## config.mk

```make
export PLATFORM = ihp-sg13g2
export DESIGN_NAME = ex_div
export DESIGN_NICKNAME = d
export VERILOG_FILES = /design/src/rtl/ex_div.sv
export SDC_FILE = /design/constraint.sdc
export NUM_CORES = 1
export LEC_CHECK = 0
export ABC_AREA = 1
export BUFFER_PORTS_ARGS = -buffer_cell sg13g2_buf_2
export CAP_MARGIN = 25
export CORE_ASPECT_RATIO = 1.2
export CORE_UTILIZATION = 39
export DETAILED_ROUTE_END_ITERATION = 6
export PLACE_DENSITY_LB_ADDON = 0.2
export SYNTH_ARGS = -nofsm -noshare
export SYNTH_HDL_FRONTEND = slang
export SYNTH_SLANG_ARGS = --single-unit
```

## constraint.sdc

```tcl
create_clock -name clk -period 4.95 [get_ports clk]
set_input_delay 1.485 -clock clk [delete_from_list [all_inputs] [get_ports clk]]
set_output_delay 1.485 -clock clk [all_outputs]
set_load 0.005 [all_outputs]
```

## src/rtl/ex_div.sv

```systemverilog
// rtl/ex_div.sv - iterative radix-2 restoring 32-bit divide unit for the execute stage
module ex_div #(
  parameter int DW = 32
) (
  input  logic          clk,
  input  logic          rst_n,
  input  logic [7:0]    op,
  input  logic [DW-1:0] num1,
  input  logic [DW-1:0] num2,
  input  logic          annul,
  output logic          stallreq,
  output logic          busy,
  output logic          result_valid,
  output logic [DW-1:0] lo_o,
  output logic [DW-1:0] hi_o,
  output logic          div_by_zero
);

  localparam logic [7:0] EXE_DIV_OP  = 8'h1A;
  localparam logic [7:0] EXE_DIVU_OP = 8'h1B;
  localparam int         CW          = $clog2(DW);
  localparam logic [CW-1:0] LAST_CNT = CW'(DW - 1);

  typedef enum logic [1:0] {
    S_IDLE = 2'd0,
    S_BUSY = 2'd1,
    S_DONE = 2'd2
  } state_t;

  state_t state, state_nxt;

  logic [2*DW:0]  work;
  logic [DW-1:0]  divisor;
  logic [CW-1:0]  cnt;
  logic           neg_q;
  logic           neg_r;

  logic           is_div;
  logic           is_signed;
  logic           start;
  logic [DW-1:0]  num1_mag;
  logic [DW-1:0]  num2_mag;
  logic [2*DW:0]  shifted;
  logic [DW+1:0]  trial;
  logic [2*DW:0]  work_step;
  logic [DW-1:0]  quo;
  logic [DW-1:0]  rem;
  logic           unused_top;

  assign is_div    = (op == EXE_DIV_OP) || (op == EXE_DIVU_OP);
  assign is_signed = (op == EXE_DIV_OP);
  assign start     = is_div && !annul && (state == S_IDLE);

  assign num1_mag = (is_signed && num1[DW-1]) ? -num1 : num1;
  assign num2_mag = (is_signed && num2[DW-1]) ? -num2 : num2;

  // One restoring step: shift, trial-subtract in DW+2 bits so the sign bit is explicit.
  assign shifted   = {work[2*DW-1:0], 1'b0};
  assign trial     = {1'b0, shifted[2*DW:DW]} - {2'b00, divisor};
  assign work_step = trial[DW+1] ? shifted
                                 : {trial[DW:0], shifted[DW-1:1], 1'b1};
  assign quo       = work_step[DW-1:0];
  assign rem       = work_step[2*DW-1:DW];

  // The remainder never exceeds the divisor, so the top work bits carry no information.
  assign unused_top = ^{work[2*DW], work_step[2*DW]};

  always_ff @(posedge clk) begin
    if (!rst_n) begin
      state <= S_IDLE;
    end else begin
      state <= state_nxt;
    end
  end

  always_comb begin
    state_nxt = state;
    if (annul) begin
      state_nxt = S_IDLE;
    end else begin
      case (state)
        S_IDLE: begin
          if (start) begin
            state_nxt = (num2 == '0) ? S_DONE : S_BUSY;
          end
        end
        S_BUSY: begin
          if (cnt == LAST_CNT) begin
            state_nxt = S_DONE;
          end
        end
        S_DONE:  state_nxt = S_IDLE;
        default: state_nxt = S_IDLE;
      endcase
    end
  end

  always_comb begin
    busy         = (state == S_BUSY);
    result_valid = (state == S_DONE);
    stallreq     = is_div && !annul && (state != S_DONE);
  end

  // Datapath; a flush leaves the architectural results untouched.
  always_ff @(posedge clk) begin
    if (!rst_n) begin
      work        <= '0;
      divisor     <= '0;
      cnt         <= '0;
      neg_q       <= 1'b0;
      neg_r       <= 1'b0;
      lo_o        <= '0;
      hi_o        <= '0;
      div_by_zero <= 1'b0;
    end else if (!annul) begin
      case (state)
        S_IDLE: begin
          if (start) begin
            if (num2 == '0) begin
              lo_o        <= '0;
              hi_o        <= '0;
              div_by_zero <= 1'b1;
            end else begin
              neg_q       <= is_signed && (num1[DW-1] ^ num2[DW-1]);
              neg_r       <= is_signed && num1[DW-1];
              divisor     <= num2_mag;
              work        <= {{(DW+1){1'b0}}, num1_mag};
              cnt         <= '0;
              div_by_zero <= 1'b0;
            end
          end
        end
        S_BUSY: begin
          work <= work_step;
          cnt  <= cnt + 1'b1;
          if (cnt == LAST_CNT) begin
            lo_o <= neg_q ? -quo : quo;
            hi_o <= neg_r ? -rem : rem;
          end
        end
        default: begin
        end
      endcase
    end
  end

endmodule

```

# Yosys cells after proc, flatten, opt, wreduce, memory -nomap -nowiden
# Index checks and enable logic that the tools add are counted.
[classes]
bitwise_logic = 4
reduce_logical = 17
eq_ne = 10
n_addsub = 6
n_mux = 22
[ops]
columns = ["op", "n"]
rows = [
  ["two-way mux 32 bit", 8],
  ["two-way mux 64 bit", 3],
  ["negator 32 bit", 4],
  ["one-hot mux 32 bit (2 select lines)", 2],
  ["one-hot mux 64 bit (2 select lines)", 1],
  ["subtractor 33 x 32 -> 34 bit", 1],
  ["zero test 32 bit", 1],
  ["equality test 8 x 5 -> 1 bit (second input constant)", 2],
  ["two-way mux 5 bit", 2],
  ["one-hot mux 5 bit (2 select lines)", 1],
  ["AND reduction 4 bit", 2],
  ["logical AND 1 bit", 6],
  ["two-way mux 2 bit", 3],
  ["!= test 2 bit (second input constant)", 3],
  ["adder 5 x 1 -> 5 bit (second input constant)", 1],
  ["equality test 5 bit (second input constant)", 1],
  ["AND reduction 5 bit", 1],
  ["!= test 2 x 1 -> 1 bit (second input constant)", 2],
  ["one-hot mux 2 bit (2 select lines)", 1],
  ["NOT 1 bit", 3],
  ["AND reduction 3 bit", 1],
  ["equality test 2 x 1 -> 1 bit (second input constant)", 1],
  ["equality test 2 bit (second input constant)", 1],
  ["zero test 2 bit", 1],
  ["other kinds (7)", 7],
]
[totals]
input_bits = 75
register_bits = 170
wordCells = 68
out_inout_bits = 68

# Depth between registers and ports, before layout
# Gate-level depths: netlist (run 1).
[logic_depth]
word_depth = 6
ltp_mapped = 61
mapped_depth_nobuf = 59

# Worst setup path before layout (run 1)
# OpenSTA, ideal clock, no wires.
[synth_timing]
kind = "input port to flip-flop"
from = "in num2[0]"
to = "reg hi_o[15]"
t_arrival_ps = 4694
required_time_ps = 4828
path_stages = 60
setup_ps = 122
setup_slack_ps = 134
cell_sequence = "nor3_2 > inv_2 > nor2_2 > inv_1 > nor2_1 > inv_1 > nor2_1 > inv_1 > nor2_2 > inv_2 > nor2_2 > inv_2 > nor2_1 > inv_1 > nor2_2 > inv_2 > nor2_1 > inv_2 > [... 24 more ...] > nor2_2 > inv_2 > nor2_2 > inv_2 > nor3_2 > inv_2 > nor2_2 > inv_2 > nor2_1 > inv_2 > nor2_2 > inv_4 > a21oi_2 > inv_8 > buf_4 > a21oi_1 > o21ai_1 > a21oi_1"
[synth_lines]
columns = ["element", "line", "source"]
rows = [
  ["from (decl)", "9", "input logic [DW-1:0] num2,"],
  ["to (signal assigned)", "138", "hi_o <= neg_r ? -rem : rem;"],
  ["to (decl)", "15", "output logic [DW-1:0] hi_o,"],
]

==> results.txt, run 1 <==
RSZ-0062 raised after global routing -> true
Grt total ovfl -> 0
CTS tree -> built
Iter 0 DRT Violations -> 672
Nets -> 2,262
DRT antenna net count -> 0
Setup violators final -> 0
Top delay family on crit path -> simple AND/OR/NAND/NOR gates
CP required -> 5.21 ns
Post-synthesis sequential area ratio -> 37.62%
Area share of the largest cell type after synthesis -> 37.62%
Warnings from Yosys -> 1
Largest family of logic cells by synthesized area -> simple AND/OR/NAND/NOR gates
Post-synth cell types -> 33
DIE AREA -> 74,740 sq um
HPWL after DPL -> 39,590 um
Total Power -> 3552 uW
Placed insts -> 2,124
Fmax -> 0.2158 GHz
Die height -> 296 um
Share of layout cells above drive strength 1 -> 16.99%
CTS Root Cell -> buf_8
Clock Sinks -> 170
Final worst path period share -> 93.63%
Leakage -> 1.908 uW
Die W -> 252.5 um
Peak VDD IR -> 3.338 mV
Final slew viol count -> 0
Slowest stage delay, CP -> 0.16 ns
Slew headroom -> 76.91%
Arr. time, crit path -> 4.89 ns
WS Path Type -> in2reg
Mean routed wirelength per cell -> 22.18 um
Most frequent cells after synthesis -> nand2_1 (265), a21oi_1 (250), nor2_1 (183)
Starting Density -> 39.70%
Drt total wl -> 48,690 um
Syn avg cell area -> 13.07 sq um
Vias per Instance -> 5.447
Core area -> 55,770 sq um
Worst Path Max Fanout -> 8
Worst skew pair latency -> 0.39 ns
Final Hold Fails -> 0
Clock Path Buffers -> 3
Xor and xnor area share after synthesis -> 4.655%
Top-count cell post-synth -> nand2_1
Critical path depth -> 61
Post-layout min period -> 4.635 ns
Cell count of the worst reg-to-reg path -> 46
Number of global-route vias before repair -> 12,026
Clock-pin transition on the worst setup and hold timing paths -> 0.03 ns
Via count -> 11,957
Final instance area -> 26,920 sq um
CTS Buf Count -> 49
Initial antenna violation count -> 0
Yosys top cell by area -> dfrbpq_1
Number of diodes -> 0
Setup_tns -> 0 ns
Tap Count -> 0
Worst-Margin Slew -> 0.5790 ns
CTS H-tree depth -> 5
Hold Path Class -> reg2reg
Largest net degree at the start of global routing -> 17
Gpl congestion -> 0.5229
Buf/Inv on CP -> 30
Mapped Cells -> 1,694
Initial DRT Pass Iterations -> 5
Cell Area, Placed -> 25,160 sq um
Boundary pin count -> 143
Max-fanout violation count -> 1
Fin cells -> 2,195
Synthesis-to-finish area growth -> 21.61%
Violated checks -> max-fanout violations
Post-synthesis compound-gate area fraction -> 20.30%
# port buffers -> 142
Crit start category -> primary input
Ranking of synthesized cells by area -> dfrbpq_1 (38%), a21oi_1 (10%), nand2_1 (8.7%), o21ai_1 (7.1%), nor2_1 (6.0%)
Multiplexer share of the synthesized area -> 0%
Crit end category -> register
Total of max-cap violations -> 0
FP Rows -> 68
Post-synthesis simple-gate area fraction -> 25.76%
Hold Crit Depth -> 2
Clk_skew -> 0.02045 ns
Status -> complete, but fails checks
Mapped Area -> 22,140 sq um
Crit path max-delay cell type -> a21oi_2
DRC Markers -> 0
Seq cells post-synth -> 170
GRT Util Overall -> 8.554%
Worst path most repeated cell -> nor2_2
Pwr dens -> 131.9 nW/um^2
Primary FF master, synth -> dfrbpq_1
First-pass GRT wire length -> 76,630 um
==> power breakdown <==
part | total (uW) | internal (uW) | switching [uW]
logic | 246 | 85.8 | 160
registers | 1860 | 1860 | 1.36
clock network | 1440 | 966 | 475
total | 3550 | 2910 | 637
==> routing by layer <==
layer / GRT usage, % / wire (um)
Metal2: 21.18 / 25800
Metal3: 13.66 / 21420
Metal4: 0.1440 / 1443
Metal5: 0 / 28
==> per-stage QoR <==
stage / utilization (%) / setup WS (ns) / hold WS (ns)
6_report: 48.28 / 0.3153 / 0.2902
5_1_grt: 48.28 / -0.03297 / 0.3099
4_1_cts: 47.91 / 0.05197 / 0.2924
3_5_place_dp: 45.12 / -0.3537 / 0.2829
3_3_place_gp: 45.12 / -0.2641 / 0.2742
2_1_floorplan: - / 0.1336 / 0.2617
==> sequential cells by signal, summed over array words and instances (netlist names) <==
| name | flops |
|---|---|
| state | 2 |
| hi_o | 32 |
| lo_o | 32 |
| neg_r | 1 |
| neg_q | 1 |
| work | 64 |
| divisor | 32 |
| cnt | 5 |
| div_by_zero | 1 |
==> worst min-delay path, cell delays in order (launching register included) <==
cell      delay [ns]
dfrbpq_1        0.18
a21oi_1         0.05
nor2b_1         0.03
==> kinds of logic (layout without fill, tap and decap cells) <==
| kind of cell | count (synthesis) | count (layout) |
|---|---|---|
| XOR/XNOR | 71 | 71 |
| AND/OR/NAND/NOR | 692 | 692 |
| flip-flops | 170 | 170 |
| other | 1 | 170 |
| buffers and inverters | 281 | 613 |
| AO/OA/AOI/OAI | 479 | 479 |
==> path summary, 6_finish.rpt <==
check	startpoint	to	slack, ns
setup / recovery	num2[0]	hi_o[14]	0.32
hold / removal	cnt[3]	cnt[3]	0.29
setup reg to reg	work[31]	hi_o[28]	0.49
hold reg to reg	cnt[3]	cnt[3]	0.29
==> cell usage in the layout (no fill, tap or decap) <==
cell,netlist,final
nand2_1,265,263
a21oi_1,250,250
o21ai_1,174,174
buf_1,33,174
nor2_1,183,173
dfrbpq_1,170,170
tiehi,1,170
buf_2,9,152
inv_1,143,150
nand3_1,69,69
xnor2_1,52,52
buf_8,36,48
inv_2,41,43
nor2_2,31,41
nand2b_1,36,36
a22oi_1,33,33
nand2_2,27,29
buf_4,11,24
nor2b_1,19,19
xor2_1,19,19
a21o_1,17,17
buf_16,2,17
nor3_1,17,16
nand4_1,11,11
nor3_2,10,11
and2_1,11,11
nand3b_1,9,9
nor4_1,4,4
inv_4,3,4
a21oi_2,3,3
a221oi_1,2,2
inv_8,1,1
==> cell type report <==
type	count	area [sq um]
fillers	3496	28840
multi-input cells	1242	11280
tie cells	170	1234
clock inverters	10	54.43
flip-flops and latches	170	8328
repair buffers	366	3389
clock buffers	49	1504
inverters	188	1136
==> timing repair <==
| action | 4_1_cts | 5_1_grt |
|---|---|---|
| resized for setup | 0 | 27 |
| endpoints found under the hold margin | 0 | 0 |
| hold buffers | 0 | 0 |
| setup buffers | 0 | 13 |
| setup endpoints to repair | 0 | 170 |
Note: power is estimated with default switching activity, not from simulation.
==> inputs of run 2 (changes only) <==
==> constraint.sdc (replaced) <==
create_clock -name clk -period 4.95 [get_ports clk]
set_input_delay 0.495 -clock clk [delete_from_list [all_inputs] [get_ports clk]]
set_output_delay 0.495 -clock clk [all_outputs]
set_load 0.005 [all_outputs]
==> run 2 against run 1 <==
Compared with the run above: the run still ends with max-fanout violations unresolved; critical path depth decreased by 14; via count decreased by 2.6%; worst setup slack improved by 0.19 ns; count of clock-buffer cells in the layout unchanged; non-clock buffer count decreased by 95; register-to-register slack about the same; critical path type is now reg2reg; largest cell class unchanged.
==> results.txt, run 2 (synthesis results as in run 1) <==
CTS H-tree depth -> 5 (unchanged)
Iter 0 DRT Violations -> 573 (was 672)
Largest net degree at the start of global routing -> 17 (unchanged)
DRC Markers -> 0 (unchanged)
DIE AREA -> 74,740 sq um (unchanged)
Fin cells -> 2,100 (was 2,195)
Synthesis-to-finish area growth -> 16.15% (was 21.61%)
Number of global-route vias before repair -> 11,795 (was 12,026)
Tap Count -> 0 (unchanged)
Grt total ovfl -> 0 (unchanged)
Max reg flops -> 64 (unchanged)
Clock-pin transition on the worst setup and hold timing paths -> 0.03 ns (about the same)
Die height -> 296 um (unchanged)
Core area -> 55,770 sq um (unchanged)
Number of diodes -> 0 (unchanged)
Drt total wl -> 48,150 um (was 48,690 um)
Cell Area, Placed -> 24,120 sq um (was 25,160 sq um)
Final Hold Fails -> 0 (unchanged)
Peak VDD IR -> 4.563 mV (was 3.338 mV)
Worst path most repeated cell -> nand2_2 (was nor2_2)
Crit end category -> register (unchanged)
Violated checks -> max-fanout violations (unchanged)
Most common cell after layout, fill and taps aside -> nand2_1 (unchanged)
HPWL after DPL -> 38,950 um (was 39,590 um)
Status -> complete, but fails checks (unchanged)
Final slew viol count -> 0 (unchanged)
Clock Sinks -> 170 (unchanged)
Nets -> 2,167 (was 2,262)
Slew headroom -> 76.24% (was 76.91%)
# port buffers -> 142 (unchanged)
CTS Hold Buffers Added -> 0 (unchanged)
Reg with most FFs -> work (unchanged)
Crit path max-delay cell type -> dfrbpq_1 (was a21oi_2)
Worst setup margin -> 0.5043 ns (was 0.3153 ns)
GRT Util Overall -> 8.447% (was 8.554%)
Leakage -> 1.965 uW (was 1.908 uW)
Initial DRT Pass Iterations -> 5 (unchanged)
Placed insts -> 2,036 (was 2,124)
Setup violators final -> 0 (unchanged)
CP required -> 5.20 ns (was 5.21 ns)
DP Worst Slack -> 0.3945 ns (was -0.3537 ns)
Via count -> 11,643 (was 11,957)
Crit start category -> register (was primary input)
FP Rows -> 68 (unchanged)
Clock Path Buffers -> 3 (unchanged)
Max-fanout violation count -> 1 (unchanged)
Starting Density -> 39.70% (unchanged)
Worst-Margin Slew -> 0.5956 ns (was 0.5790 ns)
CTS Buf Count -> 49 (unchanged)
Worst skew pair latency -> 0.38 ns (was 0.39 ns)
Vias per Instance -> 5.544 (was 5.447)
Fmax -> 0.2249 GHz (was 0.2158 GHz)
Hold_ws -> 0.2852 ns (was 0.2902 ns)
Gpl congestion -> 0.5215 (was 0.5229)
Slowest stage delay, CP -> 0.23 ns (was 0.16 ns)
Worst Path Max Fanout -> 8 (unchanged)
DRT antenna net count -> 0 (unchanged)
First-pass GRT wire length -> 75,330 um (was 76,630 um)
Post-layout min period -> 4.446 ns (was 4.635 ns)
Clk_skew -> 0.008038 ns (was 0.02045 ns)
Final worst path period share -> 89.81% (was 93.63%)
Total of max-cap violations -> 0 (unchanged)
Arr. time, crit path -> 4.70 ns (was 4.89 ns)
Share of layout cells above drive strength 1 -> 14.90% (was 16.99%)
Final instance area -> 25,720 sq um (was 26,920 sq um)
Initial antenna violation count -> 0 (unchanged)
WS Path Type -> reg2reg (was in2reg)
Mean routed wirelength per cell -> 22.93 um (was 22.18 um)
CTS tree -> built (unchanged)
Die W -> 252.5 um (unchanged)
Most frequent cells in the layout -> nand2_1 (265), a21oi_1 (250), nor2_1 (183) (was nand2_1 (263), a21oi_1 (250), o21ai_1 (174), buf_1 (174), nor2_1 (173))
Boundary pin count -> 143 (unchanged)
Hold Path Class -> reg2reg (unchanged)
Pwr dens -> 137.8 nW/um^2 (was 131.9 nW/um^2)
CTS Root Cell -> buf_8 (unchanged)
[run 2: cell types whose count changed in the layout (fill, tap and decap cells not counted), sizes merged]
| cell | delta |
|---|---|
| buf | -95 |
[run 2: final timing paths]
check                              start  endpoint  slack (ns)  depth (start not counted)
worst max-delay path            work[31]  hi_o[30]        0.50                         47
worst min-delay path              cnt[2]    cnt[2]        0.29                          1
worst max register to register  work[31]  hi_o[30]        0.50                         47
worst min register to register    cnt[2]    cnt[2]        0.29                          1
[run 2: per-layer routing]
| layer | track usage, % | up-vias | wire (um) |
|---|---|---|---|
| Metal2 | 20.41 | 5140 | 24860 |
| Metal4 | 0.1498 | 2 | 1464 |
| Metal3 | 13.88 | 195 | 21820 |
| Metal1 | - | 6306 | - |
| Metal5 | 0 | - | 2 |
[run 2: critical path, delay by kind of cell (launching register included)]
kind	cells	cell delay [ns]
buffers and inverters	3	0.44
DFF	1	0.23
AOI/OAI and AO/OA	2	0.24
and+or+nand+nor	42	3.42
[run 2: report_power, final]
group	switching (uW)	internal, uW
registers	1.37	1860
clock network	476	965
logic	158	79.2
total	635	2910
[run 2: cell type report]
type / count / area, sq um
flip-flops and latches: 170 / 8328
tie cells: 170 / 1234
multi-input cells: 1242 / 11230
inverters: 188 / 1127
clock buffers: 49 / 1504
clock inverters: 10 / 54.43
repair buffers: 271 / 2241
fillers: 3543 / 30050
[run 2: repair_timing]
| action | 4_1_cts | 5_1_grt |
|---|---|---|
| resized for setup | 0 | 1 |
| setup buffers | 0 | 5 |
| setup endpoints to repair | 0 | 8 |
[run 2: per-stage QoR]
step           utilization (%)   TNS (ns)  power, uW
2_1_floorplan                -          0       2043
3_3_place_gp             43.25          0       2109
3_5_place_dp             43.25          0       2111
4_1_cts                  46.04          0       3559
5_1_grt                  46.11  -0.005477       3665
6_report                 46.11          0       3544
==> inputs of run 3 (changes only) <==
--- a/config.mk
+++ b/config.mk
@@ -5,13 +5,12 @@
 export SDC_FILE = /design/constraint.sdc
 export NUM_CORES = 1
 export LEC_CHECK = 0
-export ABC_AREA = 1
 export BUFFER_PORTS_ARGS = -buffer_cell sg13g2_buf_2
 export CAP_MARGIN = 25
 export CORE_ASPECT_RATIO = 1.2
 export CORE_UTILIZATION = 39
 export DETAILED_ROUTE_END_ITERATION = 6
-export PLACE_DENSITY_LB_ADDON = 0.2
+export PLACE_DENSITY = 0.57
 export SYNTH_ARGS = -nofsm -noshare
 export SYNTH_HDL_FRONTEND = slang
 export SYNTH_SLANG_ARGS = --single-unit
==> run 3 against run 2 <==
Compared with the run above: the run still ends with max-fanout violations unresolved; combinational power fell by 22%; synthesized area rose by 15%; synthesized cell count rose by 13%; count of clock-buffer cells in the layout did not move; fmax rose by 26%; cell area rose by 8.0%; critical path type unchanged; flip-flop and latch count did not move; utilization fell by 2.9 points; total power fell by 1.4%; critical path depth fell by 33; cell count rose by 2.9%; sequential share of layout area fell by 2.4 points.
==> results.txt, run 3 <==
PostCTS Resize Cnt -> 0 (unchanged)
Syn avg cell area -> 13.28 sq um (was 13.07 sq um)
Primary FF master, synth -> dfrbpq_1 (unchanged)
Synthesis-to-finish area growth -> 9.162% (was 16.15%)
Via count -> 13,340 (was 11,643)
Clock-pin transition on the worst setup and hold timing paths -> 0.03 ns (about the same)
GR Util Metal2 -> 23.55% (was 20.41%)
Core area -> 64,240 sq um (was 55,770 sq um)
DIE AREA -> 84,430 sq um (was 74,740 sq um)
Crit end category -> register (unchanged)
Hold EP -> lo_o[24] (was cnt[2])
Max reg flops -> 64 (unchanged)
Post-synthesis simple-gate area fraction -> 27.78% (was 25.76%)
GR Util Metal3 -> 13.24% (was 13.88%)
Post-layout min period -> 3.526 ns (was 4.446 ns)
Crit start category -> register (unchanged)
Initial antenna violation count -> 0 (unchanged)
Vias per Instance -> 6.173 (was 5.544)
Clk_skew -> 0.008636 ns (was 0.008038 ns)
DRT antenna net count -> 0 (unchanged)
# port buffers -> 142 (unchanged)
Largest net degree at the start of global routing -> 17 (unchanged)
WS Path Type -> reg2reg (unchanged)
Gpl congestion -> 0.5515 (was 0.5215)
Reg2Reg Setup Slack -> 1.42 ns (was 0.50 ns)
Cell Area, Placed -> 26,220 sq um (was 24,120 sq um)
Most common cell after layout, fill and taps aside -> nor2_1 (was nand2_1)
Max-fanout violation count -> 1 (unchanged)
Worst path most repeated cell -> o21ai_1 (was nand2_2)
Fmax -> 0.2836 GHz (was 0.2249 GHz)
Setup_tns -> 0 ns (unchanged)
Slew headroom -> 76.70% (was 76.24%)
HPWL after DPL -> 47,950 um (was 38,950 um)
Placed insts -> 2,102 (was 2,036)
Mapped Cells -> 1,916 (was 1,694)
Hold Startpoint -> lo_o[24] (was cnt[2])
CTS H-tree depth -> 5 (unchanged)
FP Rows -> 73 (was 68)
Total of max-cap violations -> 0 (unchanged)
Crit path max-delay cell type -> nand4_1 (was dfrbpq_1)
Yosys top cell by area -> dfrbpq_1 (unchanged)
Fin cells -> 2,161 (was 2,100)
Final instance area -> 27,780 sq um (was 25,720 sq um)
Global routing usage on Metal4 -> 0.5853% (was 0.1498%)
Reg with most FFs -> work (unchanged)
Mapped Area -> 25,450 sq um (was 22,140 sq um)
Clock Path Buffers -> 3 (unchanged)
FF-to-FF Start -> divisor[0] (was work[31])
Share of layout cells above drive strength 1 -> 10.18% (was 14.90%)
Top-count cell post-synth -> nor2_1 (was nand2_1)
Most frequent cells after synthesis -> nor2_1 (290), dfrbpq_1 (170), a21oi_1 (162) (was nand2_1 (265), a21oi_1 (250), nor2_1 (183))
Worst skew pair latency -> 0.39 ns (was 0.38 ns)
Total Power -> 3493 uW (was 3544 uW)
Slowest stage delay, CP -> 0.46 ns (was 0.23 ns)
Starting Density -> 39.61% (was 39.70%)
Nets -> 2,228 (was 2,167)
Xor and xnor area share after synthesis -> 10.44% (was 4.655%)
Hold Crit Depth -> 2 (was 1)
CP required -> 5.21 ns (was 5.20 ns)
Final slew viol count -> 0 (unchanged)
Status -> complete, but fails checks (unchanged)
Final Hold Fails -> 0 (unchanged)
Boundary pin count -> 143 (unchanged)
RSZ-0062 raised after global routing -> false
Largest family of logic cells by synthesized area -> simple AND/OR/NAND/NOR gates (unchanged)
CTS Hold Buffers Added -> 0 (unchanged)
Iter 0 DRT Violations -> 819 (was 573)
Leakage -> 2.378 uW (was 1.965 uW)
CTS Root Cell -> buf_8 (unchanged)
Worst Path Max Fanout -> 8 (unchanged)
Worst-path cell chain -> nor2b_2, a221oi_1, o21ai_1, a21oi_2, o21ai_1, or2_2, nand4_1, or4_1, or4_1, nor4_2, nand3_1, o21ai_1, xor2_1, o21ai_1
DRC Markers -> 0 (unchanged)
Number of global-route vias before repair -> 13,190 (was 11,795)
CTS Buf Count -> 49 (unchanged)
Warnings from Yosys -> 1 (unchanged)
Initial DRT Pass Iterations -> 5 (unchanged)
Arr. time, crit path -> 3.79 ns (was 4.70 ns)
Seq cells post-synth -> 170 (unchanged)
GRT Util Overall -> 9.045% (was 8.447%)
Tap Count -> 0 (unchanged)
Post-synthesis compound-gate area fraction -> 16.46% (was 20.30%)
GRT busiest layer -> Metal2 (unchanged)
Area share of the largest cell type after synthesis -> 32.73% (was 37.62%)
Post-synthesis sequential area ratio -> 32.73% (was 37.62%)
Violated checks -> max-fanout violations (unchanged)
Ranking of synthesized cells by area -> dfrbpq_1 (33%), nor2_1 (8.3%), a21oi_1 (5.8%), xnor2_1 (5.6%), o21ai_1 (4.9%) (was dfrbpq_1 (38%), a21oi_1 (10%), nand2_1 (8.7%), o21ai_1 (7.1%), nor2_1 (6.0%))
Peak VDD IR -> 3.715 mV (was 4.563 mV)
Mean routed wirelength per cell -> 27.13 um (was 22.93 um)
Pwr dens -> 125.8 nW/um^2 (was 137.8 nW/um^2)
Grt total ovfl -> 0 (unchanged)
Setup Buffers After CTS -> 0 (unchanged)
Cell count of the worst reg-to-reg path -> 14 (was 47)
Hold Path Class -> reg2reg (unchanged)
Reg2reg end -> lo_o[31] (was hi_o[30])
CTS tree -> built (unchanged)
Hold_ws -> 0.2797 ns (was 0.2852 ns)
Most frequent cells in the layout -> nor2_1 (290), dfrbpq_1 (170), tiehi (170) (was nand2_1 (265), a21oi_1 (250), nor2_1 (183))
Clock Sinks -> 170 (unchanged)
Number of diodes -> 0 (unchanged)
Post-synth cell types -> 41 (was 33)
First-pass GRT wire length -> 89,430 um (was 75,330 um)
Die W -> 268.2 um (was 252.5 um)
Setup violators final -> 0 (unchanged)
Drt total wl -> 58,640 um (was 48,150 um)
Multiplexer share of the synthesized area -> 0.6489% (was 0%)
Final worst path period share -> 71.24% (was 89.81%)
Worst-Margin Slew -> 0.5842 ns (was 0.5956 ns)
Die height -> 314.8 um (was 296 um)
-- run 3: cell count changes in the layout (fill, tap and decap cells not counted), moves of 32 or more --
| cell | change |
|---|---|
| a22oi_1 | +32 |
| xnor2_1 | +47 |
| nand2_1 | -116 |
| inv_2 | -38 |
| xor2_1 | +65 |
| inv_1 | -76 |
| nor2_1 | +107 |
| a21oi_1 | -88 |
| o21ai_1 | -36 |
-- run 3: cell families after synthesis --
kind of cell	count (synthesis)
AOI/OAI and AO/OA	420
xor gates and xnor gates	183
other	1
muxes	9
DFF	170
and+or+nand+nor	814
buffers and inverters	319
-- run 3: worst max-delay path by stage --
| stage | startpoint | to | slack, ns | cells past startpoint |
|---|---|---|---|---|
| after floorplan | num2[0] | hi_o[31] | 2.12 | 21 |
| after global placement | num2[0] | lo_o[15] | 1.42 | 15 |
| after detailed placement | num2[0] | lo_o[17] | 1.27 | 15 |
| after CTS | divisor[0] | hi_o[28] | 1.47 | 15 |
| after global routing | work[32] | hi_o[31] | 1.14 | 14 |
| final | divisor[0] | lo_o[31] | 1.42 | 14 |
-- run 3: metrics by stage --
step / utilization [%] / worst slack [ns]
after CTS: 43.24 / 1.468
after floorplan: - / 2.123
after global placement: 40.82 / 1.420
after detailed placement: 40.82 / 1.268
after global routing: 43.24 / 1.138
final: 43.24 / 1.424
-- run 3: critical path, delay by kind of cell (launching register included) --
| family | cells | cell delay, ns |
|---|---|---|
| simple gates | 7 | 1.74 |
| xor+xnor | 1 | 0.13 |
| compound gates | 6 | 1.26 |
| flops | 1 | 0.27 |
-- run 3: per-layer routing --
| metal | share of wire, % | routed length, um |
|---|---|---|
| Metal2 | 53 | 31290 |
| Metal5 | 0.0068 | 4 |
| Metal3 | 41 | 24020 |
| Metal4 | 5.7 | 3322 |
-- run 3: cell type report --
class | instances | area, sq um
fill | 4109 | 36460
multi-input combinational | 1426 | 14080
sequential | 170 | 8328
timing repair buffer | 266 | 2190
clock buffer | 49 | 1504
tie | 170 | 1234
inverter | 70 | 386.5
clock inverter | 10 | 54.43
-- run 3: report_power, final --
group | internal [uW] | switching (uW) | total, uW
clock network | 966 | 479 | 1450
registers | 1860 | 1.27 | 1860
logic | 63.9 | 120 | 184
